`config.mk`:
```
export PLATFORM = ihp-sg13g2
export DESIGN_NAME = uart_rx_flat
export DESIGN_NICKNAME = d
export VERILOG_FILES = /design/src/rtl/uart_rx_if.sv /design/src/rtl/uart_rx.sv /design/src/flat_wrapper.sv
export SDC_FILE = /design/constraint.sdc
export NUM_CORES = 1
export LEC_CHECK = 0
export BUFFER_PORTS_ARGS = -buffer_cell sg13g2_buf_4
export CAP_MARGIN = 10
export CORE_UTILIZATION = 45
export CTS_BUF_LIST = sg13g2_buf_4 sg13g2_buf_8
export DETAILED_ROUTE_END_ITERATION = 8
export PLACE_DENSITY = 0.7
export SLEW_MARGIN = 20
export SYNTH_ARGS = -nofsm -noshare
export SYNTH_HDL_FRONTEND = slang
export SYNTH_SLANG_ARGS = --single-unit
```
`constraint.sdc`:
```
create_clock -name clk -period 1.1 [get_ports clk]
set_input_delay 0 -clock clk [delete_from_list [all_inputs] [get_ports clk]]
set_output_delay 0 -clock clk [all_outputs]
set_load 0.01 [all_outputs]
```
`src/rtl/uart_rx_if.sv`:
```
// Serial input and received-byte outputs of the 8N1 UART receiver.
// The receiver uses master; the side that drives the line and consumes bytes uses slave.
interface uart_rx_if;
    logic       uart_rx;
    logic [7:0] rx_data_o;
    logic       rx_valid_o;
    logic       rx_frame_err_o;
    logic       rx_busy_o;

    modport master (
        input  uart_rx,
        output rx_data_o, rx_valid_o, rx_frame_err_o, rx_busy_o
    );

    modport slave (
        output uart_rx,
        input  rx_data_o, rx_valid_o, rx_frame_err_o, rx_busy_o
    );
endinterface

```
`src/rtl/uart_rx.sv`:
```
// 8N1 UART receiver: 2-flop synchronizer, falling-edge start detection, mid-bit sampling.
// Delivers a one-cycle valid pulse per good byte, or a framing-error pulse when the stop bit is low.
module uart_rx #(
    parameter logic [31:0] MODULE_CLK_RATE   = 32'd100000000,
    parameter logic [31:0] UART_BAUDCLK_RATE = 32'd115200
) (
    input logic      clk,
    input logic      rst,
    uart_rx_if.master rx
);
    localparam logic [31:0] BAUD_DIV = MODULE_CLK_RATE / UART_BAUDCLK_RATE;
    localparam logic [31:0] HALF_DIV = BAUD_DIV / 32'd2;
    localparam logic [15:0] FULL_TC  = BAUD_DIV[15:0] - 16'd1;
    localparam logic [15:0] HALF_TC  = HALF_DIV[15:0] - 16'd1;

    typedef enum logic [2:0] {IDLE, START, DATA, STOP, WAIT_IDLE} state_t;

    state_t      state, state_nxt;
    logic        sync1, rx_s, rx_d;
    logic [1:0]  prime;
    logic [15:0] cnt;
    logic [2:0]  bit_idx;
    logic [7:0]  shreg;
    logic [7:0]  data_q;
    logic        valid_q, err_q;
    logic        fall, tc_half, tc_full, cnt_tc;
    logic        valid_nxt, err_nxt, busy;

    // The synchronizer resets high, so edge detection stays disabled until rx_d
    // holds a genuine pin sample; a line low through reset is then not a start.
    always_ff @(posedge clk or posedge rst) begin
        if (rst) begin
            sync1 <= 1'b1;
            rx_s  <= 1'b1;
            rx_d  <= 1'b1;
            prime <= 2'd0;
        end else begin
            sync1 <= rx.uart_rx;
            rx_s  <= sync1;
            rx_d  <= rx_s;
            if (prime != 2'd3) prime <= prime + 2'd1;
        end
    end

    assign fall    = (prime == 2'd3) && rx_d && !rx_s;
    assign tc_half = (cnt == HALF_TC);
    assign tc_full = (cnt == FULL_TC);
    assign cnt_tc  = (state == START) ? tc_half : tc_full;

    always_ff @(posedge clk or posedge rst) begin
        if (rst) state <= IDLE;
        else     state <= state_nxt;
    end

    always_comb begin
        state_nxt = state;
        case (state)
            IDLE:      if (fall) state_nxt = START;
            START:     if (tc_half) state_nxt = rx_s ? IDLE : DATA;
            DATA:      if (tc_full && (bit_idx == 3'd7)) state_nxt = STOP;
            STOP:      if (tc_full) state_nxt = rx_s ? IDLE : WAIT_IDLE;
            WAIT_IDLE: if (rx_s) state_nxt = IDLE;
            default:   state_nxt = IDLE;
        endcase
    end

    always_comb begin
        valid_nxt = 1'b0;
        err_nxt   = 1'b0;
        busy      = (state != IDLE);
        if (state == STOP && tc_full) begin
            valid_nxt = rx_s;
            err_nxt   = !rx_s;
        end
    end

    always_ff @(posedge clk or posedge rst) begin
        if (rst) begin
            cnt     <= '0;
            bit_idx <= '0;
            shreg   <= '0;
            data_q  <= '0;
            valid_q <= 1'b0;
            err_q   <= 1'b0;
        end else begin
            valid_q <= valid_nxt;
            err_q   <= err_nxt;
            if (valid_nxt) data_q <= shreg;

            if (state == START || state == DATA || state == STOP)
                cnt <= cnt_tc ? '0 : cnt + 16'd1;
            else
                cnt <= '0;

            if (state == START && tc_half) bit_idx <= '0;
            if (state == DATA && tc_full) begin
                shreg   <= {rx_s, shreg[7:1]};
                bit_idx <= bit_idx + 3'd1;
            end
        end
    end

    assign rx.rx_data_o      = data_q;
    assign rx.rx_valid_o     = valid_q;
    assign rx.rx_frame_err_o = err_q;
    assign rx.rx_busy_o      = busy;
endmodule

```
`src/flat_wrapper.sv`:
```
// flat-port wrapper written by rule: the top's interface ports become plain ports
module uart_rx_flat 
#(
    parameter logic [31:0] MODULE_CLK_RATE   = 32'd100000000,
    parameter logic [31:0] UART_BAUDCLK_RATE = 32'd115200
)
  (clk, rst, rx_uart_rx, rx_rx_data_o, rx_rx_valid_o, rx_rx_frame_err_o, rx_rx_busy_o);
  uart_rx_if rx_i ();
  input logic clk;
  input logic rst;
  input wire logic [$bits(rx_i.uart_rx)-1:0] rx_uart_rx;
  output wire logic [$bits(rx_i.rx_data_o)-1:0] rx_rx_data_o;
  output wire logic [$bits(rx_i.rx_valid_o)-1:0] rx_rx_valid_o;
  output wire logic [$bits(rx_i.rx_frame_err_o)-1:0] rx_rx_frame_err_o;
  output wire logic [$bits(rx_i.rx_busy_o)-1:0] rx_rx_busy_o;
  assign rx_i.uart_rx = rx_uart_rx;
  assign rx_rx_data_o = rx_i.rx_data_o;
  assign rx_rx_valid_o = rx_i.rx_valid_o;
  assign rx_rx_frame_err_o = rx_i.rx_frame_err_o;
  assign rx_rx_busy_o = rx_i.rx_busy_o;
  uart_rx #(.MODULE_CLK_RATE(MODULE_CLK_RATE), .UART_BAUDCLK_RATE(UART_BAUDCLK_RATE)) u_core (.clk(clk), .rst(rst), .rx(rx_i));
endmodule
```
==> results of run 1 <==
[per-stage QoR]
step | utilization | area, µm² | setup WS (ns)
global route | 0.593 | 4600 | -0.200
floorplan | - | 3640 | -0.0526
global placement | 0.539 | 4180 | -0.0819
finish | 0.593 | 4600 | -0.112
CTS | 0.589 | 4570 | -0.101
detailed placement | 0.539 | 4180 | -0.103
[kinds of logic (layout without fill, tap and decap cells)]
logic type | Yosys count | in the layout
compound gates | 10 | 10
xor+xnor | 16 | 16
buf+inv | 13 | 101
flops | 45 | 45
mux | 17 | 17
simple gates | 74 | 74
[per-layer routing]
metal	part of all wire	vias up
Metal1	-	810
Metal2	0.57	644
Metal3	0.41	25
Metal4	0.024	0
Metal5	0	-
[synthesized netlist by cell type, drive strengths merged]
master and instances:
nor3 1, a21o 1, o21ai 2, a22oi 1
nand3 7, or2 4, dfrbpq 45, and2 4
nor4 7, buf 5, and4 1, mux2 17
nor2b 4, nand2 13, inv 8, a221oi 3
a21oi 3, xnor2 5, xor2 11, nand2b 3
nand4 7, and3 1, nor2 22
[cell type report]
| cell class | count | area [µm²] | area share |
|---|---|---|---|
| sequential | 45 | 2220 | 0.481 |
| clock inverter | 7 | 38.1 | 0.00828 |
| timing repair buffer | 77 | 758 | 0.165 |
| inverter | 8 | 43.5 | 0.00946 |
| multi-input combinational | 117 | 1420 | 0.308 |
| clock buffer | 9 | 131 | 0.0284 |
[how the worst max path moves through the flow]
stage | start | end | slack (ns) | depth (start not counted)
global placement | u_core.cnt[1] | u_core.rx.rx_data_o[7] | -0.08 | 6
CTS | u_core.cnt[1] | u_core.rx.rx_data_o[6] | -0.10 | 6
global route | u_core.cnt[0] | u_core.rx.rx_data_o[6] | -0.20 | 6
floorplan | u_core.cnt[1] | u_core.rx.rx_data_o[0] | -0.05 | 6
finish | u_core.cnt[0] | u_core.rx.rx_data_o[6] | -0.11 | 6
detailed placement | u_core.cnt[1] | u_core.rx.rx_data_o[5] | -0.10 | 6
[registers in the layout, summed over array words and instances, names as in the netlist]
signal,count
u_core.rx.rx_valid_o,1
u_core.rx_d,1
u_core.bit_idx,3
u_core.rx_s,1
u_core.state,3
u_core.shreg,8
u_core.rx.rx_data_o,8
u_core.rx.rx_frame_err_o,1
u_core.cnt,16
u_core.prime,2
u_core.sync1,1
[timing repair]
| item | CTS | global route |
|---|---|---|
| setup endpoints to repair | 32 | 38 |
| pin swaps | 15 | 9 |
| hold buffers | 1 | 0 |
| hold endpoints to repair | 1 | 0 |
| setup buffers | 13 | 3 |
| gates resized for setup | 22 | 9 |
[worst max-delay path: cells and delay by family, from the launching register on]
| kind | cells | cell delay, ns |
|---|---|---|
| DFF | 1 | 0.20 |
| muxes | 1 | 0.17 |
| and+or+nand+nor | 4 | 0.59 |
| buffers and inverters | 1 | 0.13 |
[power breakdown]
part | total (W) | internal [W] | switching (W)
Combinational | 0.000524 | 0.000248 | 0.000275
Sequential | 0.00244 | 0.00238 | 0.0000570
Clock | 0.000685 | 0.000320 | 0.000365
Total | 0.00364 | 0.00295 | 0.000698
==> key figures, run 1 <==
Status
  • Status: finished, violations left
  • Failing checks: negative setup slack

Setup path
  • CP Capture Type: flop
  • Crit-path max cell delay: 0.21 ns
  • Worst path required time: 1.21 ns
  • Most common cell on crit path: nand4_1
  • Reg2reg start: u_core.cnt[0]
  • CP arrival: 1.32 ns
  • Max FO, Critical Path: 4
  • FF-to-FF End: u_core.rx.rx_data_o[6]
  • Critical path type: reg -> reg
  • Reg2Reg Setup Slack: -0.11 ns
  • Crit path launch type: flop
  • Crit-path slowest cell: nand4_1
  • Path depth of the worst reg2reg path: 6
  • Worst-path cell chain: nand4_1, nor4_2, nand4_1, nor2_2, buf_2, mux2_1

CTS
  • Clk root buf: buf_4
  • Bufs on Longest Clock Path: 2
  • TritonCTS Buffers: 9
  • Worst skew pair latency: 0.23 ns
  • H-tree depth: 3
  • Clk sinks: 45
  • Clk pin slew, worst setup/hold paths: 0.05 ns
  • CTS tree: built

Timing
  • Final setup viols: 33
  • Setup_tns: -1.95 ns
  • RSZ-0062 raised after global routing: true
  • Final Hold Fails: 0
  • Post-Route Skew: about 0.0067 ns
  • WHS: 0.0832 ns
  • Max Fclk: 825 MHz
  • Worst-margin pin slew: 0.212 ns
  • Crit path time final: 1.21 ns
  • Final period util: 1.10
  • Rel. slew slack: 0.916
  • Slew Viols, Final: 0
  • Final worst slack: -0.112 ns
  • Max-fanout violation count: 0

Cells and area
  • Layout overhead on the synthesized area: 26.7%
  • Fill count: 381
  • Diodes inserted: 0
  • Leading cell type in the layout, fill and taps excluded: buf_1
  • Commonest cells after routing, fill and taps aside: buf_1 (48), dfrbpq_1 (39), buf_4 (24), mux2_1 (17), inv_1 (15)
  • Non-Filler Instances: 263
  • Proportion of layout cells with a drive suffix above 1: 0.247
  • Final #Nets: 261

Yosys
  • Seq/Total Area, Yosys: 0.607
  • Synth top area share: 0.607
  • Cell taking the most area after synthesis: dfrbpq_1
  • Compound-Gate Fraction of Synth Area: 0.0310
  • Synth Register Bits: 45
  • Synth Instances: approximately 180
  • Largest family of logic cells by synthesized area: simple AND/OR/NAND/NOR gates
  • Netlist cell types: 28
  • Post-synthesis simple-gate area fraction: 0.184
  • Netlist Area Pre-Place: 3630 µm²
  • Average size of a mapped cell: 20.7 µm²
  • Area contributors post-synth: dfrbpq_1 (61%), mux2_1 (8.5%), xor2_1 (4.4%)
  • YS warnings: 1
  • XOR/XNOR share of the synthesized area: 0.0640
  • Multiplexer area fraction after synthesis: 0.0850
  • Post-Syn Nets: 178

Die
  • I/O pin cnt: 14
  • Initial core utilization: 0.468
  • Site Rows: 23
  • Well Taps: 0
  • Die area: 15600 µm²
  • Chip height: 125 µm
  • Die Wd: 125 µm
  • Total core area: approximately 7800 µm²

Global routing
  • Most Crowded Layer GR: Metal2
  • Initial antenna violation count: 0
  • Number of global-route vias before repair: 1556
  • Largest net degree at the start of global routing: 9
  • GR Layer Usage Metal2: 0.148
  • GR Util Metal4: 0.00368
  • Global-route wire length before repair: 9430 µm
  • Total global-route track usage: 0.0548
  • Total grt overflow: 0
  • Routing usage on Metal3: 0.0775

Pwr
  • Maximum VDD drop: ~27000 µV
  • LEAKAGE: ~230 nW
  • Overall Power: ~0.0036 W
  • P per Cell Area: ~790 nW/µm²

Routing
  • Post-DRT Antenna Nets: 0
  • Avg WL per Cell: 21.5 µm
  • Iter 0 DRT Violations: 81
  • DR pass1 iterations: 4
  • DRC Markers: 0
  • DR vias/cell: 5.62
  • WL Metal2: about 3200 µm
  • Detail Route Metal3 WL: between 2000 and 2500 µm
  • Metal4 WL: 133 µm
  • Vias: 1479
  • Post-Route WL: 5640 µm

Placed design
  • Hpwl dp: 3970 µm
  • Placer congestion estimate: between 0.4 and 0.5
  • I/O Buffers: 13
  • Placed Cells incl. Taps: 234

Job
  • Max-cap violations: 0

Worst hold path
  • Hold Crit Class: in -> async
Note: power is estimated with default switching activity, not from simulation.
==> run 2: changes to the inputs <==
Settings changed: BUFFER_PORTS_ARGS -buffer_cell sg13g2_buf_4 to not set, DONT_BUFFER_PORTS set to 1, PLACE_DENSITY 0.7 to 0.68.
==> run 2 against run 1 <==
The run still ends with negative setup slack unresolved. First-iteration DRC count shrank 25%. Worst hold slack worse by 0.057 ns. Non-clock buffer count is 15 lower. Total power is 1.7% lower. Register-to-register slack barely moved. Clock power decreased by 2%. Global-route usage is 0.38 points lower. Sequential power about the same. Clock skew decreased by 0.00077 ns. Combinational power down 12%. Design area is 3.1% lower. Critical path type unchanged. Highest routed layer unchanged.
==> key figures, run 2 (synthesized netlist as in run 1, its figures left out) <==
Setup path
  • CP top delay family: simple AND/OR/NAND/NOR gates
  • CP Capture Type: flop
  • Worst-path cell chain: nand2_1, nor4_2, nand4_1, nor2_2, buf_2, mux2_1
  • CP arrival: between 1 and 1.5 ns
  • Path depth of the worst reg2reg path: 6
  • Max FO, Critical Path: 5
  • Crit path launch type: flop
  • Worst path required time: ~1.2 ns
  • Reg2reg start: u_core.cnt[9]
  • Crit path buf inv count: 1
  • Crit-path slowest cell: dfrbpq_1
  • Crit-path max cell delay: 0.24 ns
  • Reg2Reg Setup Slack: -0.1 ns
  • Critical path type: reg -> reg
  • FF-to-FF End: u_core.rx.rx_data_o[0]

Cells and area
  • Diodes inserted: 0
  • Non-Filler Instances: 248
  • Layout overhead on the synthesized area: 22.8%
  • FF+latch area: ~2200 µm²
  • Largest register FFs: 16
  • Proportion of layout cells with a drive suffix above 1: 0.238
  • Fill count: around 400
  • Top reg by flops: u_core.cnt
  • Commonest cells after routing, fill and taps aside: buf_1 (40), dfrbpq_1 (39), mux2_1 (17), inv_1 (15), buf_4 (12)
  • Final #Nets: 246
  • Leading cell type in the layout, fill and taps excluded: buf_1
  • Multi-input gate area: ~1400 µm²

CTS
  • Clk root buf: buf_4
  • Bufs on Longest Clock Path: 2
  • CTS tree: built
  • TritonCTS Buffers: 9
  • H-tree depth: 3
  • Clk sinks: between 40 and 50
  • Clk pin slew, worst setup/hold paths: 0.05 ns
  • Worst skew pair latency: 0.23 ns

Placed design
  • Placed Cells incl. Taps: 219
  • Place WS: -0.159 ns
  • Placer congestion estimate: 0.457
  • Hpwl dp: 4050 µm
  • I/O Buffers: 0

Timing
  • Setup_tns: -1.65 ns
  • Max-fanout violation count: 0
  • Final period util: 1.09
  • Final setup viols: 22
  • Final worst slack: -0.0985 ns
  • RSZ-0062 raised after global routing: true
  • WHS: 0.0259 ns
  • Rel. slew slack: 0.920
  • Final Hold Fails: 0
  • Slew Viols, Final: 0
  • Max Fclk: 834 MHz
  • Post-Route Skew: a little under 0.006 ns
  • Worst-margin pin slew: 0.201 ns
  • Crit path time final: 1.20 ns

Die
  • Chip height: 125 µm
  • Die area: 15600 µm²
  • Die Wd: ~120 µm
  • Total core area: 7760 µm²
  • Initial core utilization: 0.468
  • Site Rows: 23
  • Well Taps: 0
  • I/O pin cnt: 14

Routing
  • DR pass1 iterations: 4
  • Post-DRT Antenna Nets: 0
  • Post-Route WL: about 5400 µm
  • Avg WL per Cell: 21.8 µm
  • Iter 0 DRT Violations: 61
  • DRC Markers: 0
  • DR vias/cell: 5.68
  • Vias: 1409

Global routing
  • Total global-route track usage: 0.0510
  • Number of global-route vias before repair: 1443
  • Total grt overflow: 0
  • Global-route wire length before repair: ~8700 µm
  • Largest net degree at the start of global routing: 9
  • Initial antenna violation count: 0

Pwr
  • Maximum VDD drop: 4070 µV
  • LEAKAGE: 231 nW
  • P per Cell Area: between 800 and 900 nW/µm²
  • Overall Power: approximately 0.0036 W

Worst hold path
  • Hold Crit Class: in -> async

Status
  • Failing checks: negative setup slack
  • Status: finished, violations left

Job
  • Max-cap violations: 0
## run 2: timing repair
action | in CTS | in global routing
setup buffers | 8 | 5
hold buffers | 1 | 0
hold endpoints to repair | 1 | 0
setup endpoints to repair | 32 | 36
gates cloned | 0 | 0
resized for setup | 13 | 26
pin swaps | 11 | 15
## run 2: per-stage QoR
| step | cell area [µm²] | utilization |
|---|---|---|
| after floorplan | 3640 | - |
| after global placement | 3990 | 0.514 |
| after detailed placement | 3990 | 0.514 |
| after CTS | 4300 | 0.554 |
| after global routing | 4460 | 0.575 |
| final | 4460 | 0.575 |
## run 2: routing by layer
metal	vias to the layer above	track usage	routed length [µm]	share of wire
Metal5	-	0	0	0
Metal4	0	0.00399	162	0.030
Metal3	32	0.0731	2110	0.39
Metal2	594	0.136	3150	0.58
Metal1	783	-	-	-
## run 2: power by group
group	switching (W)	internal, W
clock	0.000350	0.000319
sequential	0.0000642	0.00239
combinational	0.000239	0.000221
total	0.000654	0.00293
## run 2: how the worst max path moves through the flow
stage,to,cells after the start,from,slack [ns]
3_5_place_dp,u_core.bit_idx[1],6,u_core.cnt[5],-0.16
5_1_grt,u_core.rx.rx_data_o[0],6,u_core.cnt[9],-0.19
2_1_floorplan,u_core.rx.rx_data_o[0],6,u_core.cnt[1],-0.05
4_1_cts,u_core.rx.rx_data_o[0],6,u_core.cnt[0],-0.07
3_3_place_gp,u_core.bit_idx[2],6,u_core.cnt[1],-0.11
6_report,u_core.rx.rx_data_o[0],6,u_core.cnt[9],-0.1
## run 2: final cells by class
cell class | count | share of cell area
sequential | 45 | 0.497
clock inverter | 7 | 0.00854
clock buffer | 9 | 0.0293
multi-input combinational | 117 | 0.318
inverter | 8 | 0.00976
timing repair buffer | 62 | 0.138
==> run 3: changes to the inputs <==
Settings changed: ABC_AREA set to 1.
==> run 3 against run 2 <==
The flow still finishes with violations (negative setup slack). Critical path type unchanged. Highest routed layer unchanged. First-iteration DRC count up 9.8%. Non-clock buffer count is 12 higher. Largest cell class unchanged. Sequential power about the same. Wire length rose by 11%. Total power up 9.1%.
==> key figures, run 3 <==
Status
  • Status: finished, violations left
  • Failing checks: negative setup slack

Die
  • I/O pin cnt: 14
  • Die area: 15300 µm²
  • Die Wd: about 120 µm
  • Chip height: around 120 µm
  • Total core area: 7680 µm²
  • Well Taps: 0
  • Initial core utilization: 0.463
  • Site Rows: 23

Timing
  • Worst-margin pin slew: 0.221 ns
  • Final period util: 1.12
  • Max Fclk: 814 MHz
  • Final worst slack: -0.129 ns
  • Rel. slew slack: 0.912
  • Final setup viols: 34
  • Max-fanout violation count: 0
  • Final Hold Fails: 0
  • Post-Route Skew: 0.00881 ns
  • Slew Viols, Final: 0
  • Crit path time final: 1.23 ns
  • RSZ-0062 raised after global routing: true

Global routing
  • Total grt overflow: 0
  • Largest net degree at the start of global routing: 9
  • Number of global-route vias before repair: 1629
  • Total global-route track usage: 0.0527
  • Initial antenna violation count: 0
  • Global-route wire length before repair: approximately 9300 µm

Placed design
  • Placed Cells incl. Taps: 270
  • I/O Buffers: 0
  • Hpwl dp: 4100 µm
  • Area after DPL: about 4000 µm²
  • Place WS: -0.136 ns
  • Placer congestion estimate: 0.454

Routing
  • DR vias/cell: 5.32
  • Metal4 WL: approximately 230 µm
  • Top Metal Used: Metal4
  • WL Metal2: 3520 µm
  • DR pass1 iterations: 4
  • Post-Route WL: roughly 6000 µm
  • DRC Markers: 0
  • Avg WL per Cell: around 20 µm
  • Post-DRT Antenna Nets: 0
  • Detail Route Metal3 WL: between 2000 and 2500 µm
  • Iter 0 DRT Violations: 67
  • Vias: 1613

Yosys
  • Compound-Gate Fraction of Synth Area: 0.0741
  • Netlist cell types: 20
  • Area contributors post-synth: dfrbpq_1 (62%), nand2_1 (6.9%), nor2_1 (5.9%)
  • Seq/Total Area, Yosys: 0.621
  • Most frequent cell after synthesis: dfrbpq_1
  • YS warnings: 1
  • Synth top area share: 0.621
  • Cell taking the most area after synthesis: dfrbpq_1
  • Post-synthesis simple-gate area fraction: 0.244
  • XOR/XNOR share of the synthesized area: 0.00409
  • Largest family of logic cells by synthesized area: simple AND/OR/NAND/NOR gates
  • Post-synth top cells: dfrbpq_1 (45), inv_1 (35), nand2_1 (34), nor2_1 (29), o21ai_1 (23)
  • Post-Syn Nets: 218
  • Netlist Area Pre-Place: 3550 µm²
  • Post-synth top flop: dfrbpq_1
  • Synth Instances: 215
  • Synth Register Bits: 45
  • Average size of a mapped cell: 16.5 µm²
  • Multiplexer area fraction after synthesis: 0

Cells and area
  • Commonest cells after routing, fill and taps aside: buf_1 (55), inv_1 (36), dfrbpq_1 (36), o21ai_1 (23), nand2_1 (22)
  • Design Area, Final: 4600 µm²
  • Final #Nets: 301
  • Fill count: 404
  • Layout overhead on the synthesized area: 29.5%
  • Leading cell type in the layout, fill and taps excluded: buf_1
  • Diodes inserted: 0
  • Largest register FFs: 16
  • Top reg by flops: u_core.cnt
  • Proportion of layout cells with a drive suffix above 1: 0.284
  • Non-Filler Instances: 303

Job
  • Max-cap violations: 0

CTS
  • Worst skew pair latency: between 0.2 and 0.25 ns
  • Clk root buf: buf_4
  • CTS tree: built
  • Clk sinks: 45
  • H-tree depth: 3
  • Clk pin slew, worst setup/hold paths: roughly 0.05 ns
  • Bufs on Longest Clock Path: 2
  • TritonCTS Buffers: 9

Setup path
  • Crit path from: u_core.cnt[5]
  • Worst path required time: 1.21 ns
  • CP arrival: 1.34 ns
  • Critical path type: reg -> reg
  • CP Capture Type: flop
  • Reg2reg start: u_core.cnt[5]
  • Max FO, Critical Path: 4
  • Crit path launch type: flop

Pwr
  • LEAKAGE: 218 nW
  • Maximum VDD drop: 16200 µV
  • P per Cell Area: 849 nW/µm²

Worst hold path
  • Hold Crit Class: in -> async
==> run 3: through the flow <==
| step | util | setup TNS [ns] | hold WS [ns] | total power, W |
|---|---|---|---|---|
| after floorplan | - | -0.270 | 0.0508 | 0.00280 |
| after global placement | 0.521 | -1.08 | 0.0541 | 0.00301 |
| after detailed placement | 0.521 | -2.77 | 0.0592 | 0.00302 |
| after CTS | 0.572 | -0.769 | 0.0356 | 0.00381 |
| after global routing | 0.599 | -5.71 | 0.0448 | 0.00408 |
| final | 0.599 | -2.09 | 0.0353 | 0.00391 |
==> run 3: timing repair <==
item / CTS / global route
pin swaps: 4 / 11
hold endpoints to repair: 1 / 0
resized for setup: 23 / 38
hold buffers: 1 / 0
setup buffers: 10 / 6
endpoints found under the setup margin: 35 / 36
==> run 3: path summary, 6_finish.rpt <==
| path | endpoint | slack [ns] | depth (start not counted) |
|---|---|---|---|
| setup / recovery | u_core.cnt[15] | -0.13 | 9 |
| max in group asynchronous | u_core.cnt[1] | 0.75 | 3 |
| setup reg to reg | u_core.cnt[15] | -0.13 | 9 |
| hold reg to reg | u_core.rx_s | 0.20 | 0 |
| min in group clk | u_core.sync1 | 0.18 | 2 |
| hold / removal | u_core.rx.rx_data_o[7] | 0.04 | 1 |
==> run 3: layout make-up <==
cell class,count,area (µm²),share of cell area
sequential,45,2220,0.483
multi-input combinational,133,1340,0.291
timing repair buffer,74,662,0.144
inverter,35,209,0.0453
clock buffer,9,131,0.0284
clock inverter,7,38.1,0.00828
==> run 3: logic make-up (layout without fill, tap and decap cells) <==
| logic type | Yosys count | in the layout |
|---|---|---|
| XOR/XNOR | 1 | 1 |
| AND/OR/NAND/NOR | 103 | 103 |
| flip-flops | 45 | 45 |
| buffers and inverters | 37 | 125 |
| AO/OA/AOI/OAI | 29 | 29 |
==> run 3: power breakdown <==
part           internal, W  total [W]  switching (W)
logic             0.000331   0.000786       0.000455
clock network     0.000320   0.000681       0.000361
registers          0.00238    0.00244      0.0000576
total              0.00303    0.00391       0.000874
==> run 3: per-layer routing <==
metal | GRT usage | vias to the layer above
Metal5 | 0 | -
Metal4 | 0.00154 | 0
Metal3 | 0.0748 | 32
Metal2 | 0.144 | 684
Metal1 | - | 897
==> run 3: worst max-delay path, stage by stage, from the launching register on <==
cell	delay, ns
dfrbpq_1	0.21
nand2_1	0.09
inv_1	0.05
nand3_1	0.12
nor3_2	0.11
nand3_1	0.15
nor3_2	0.16
nand2_2	0.09
nand2b_2	0.04
nor2b_2	0.10
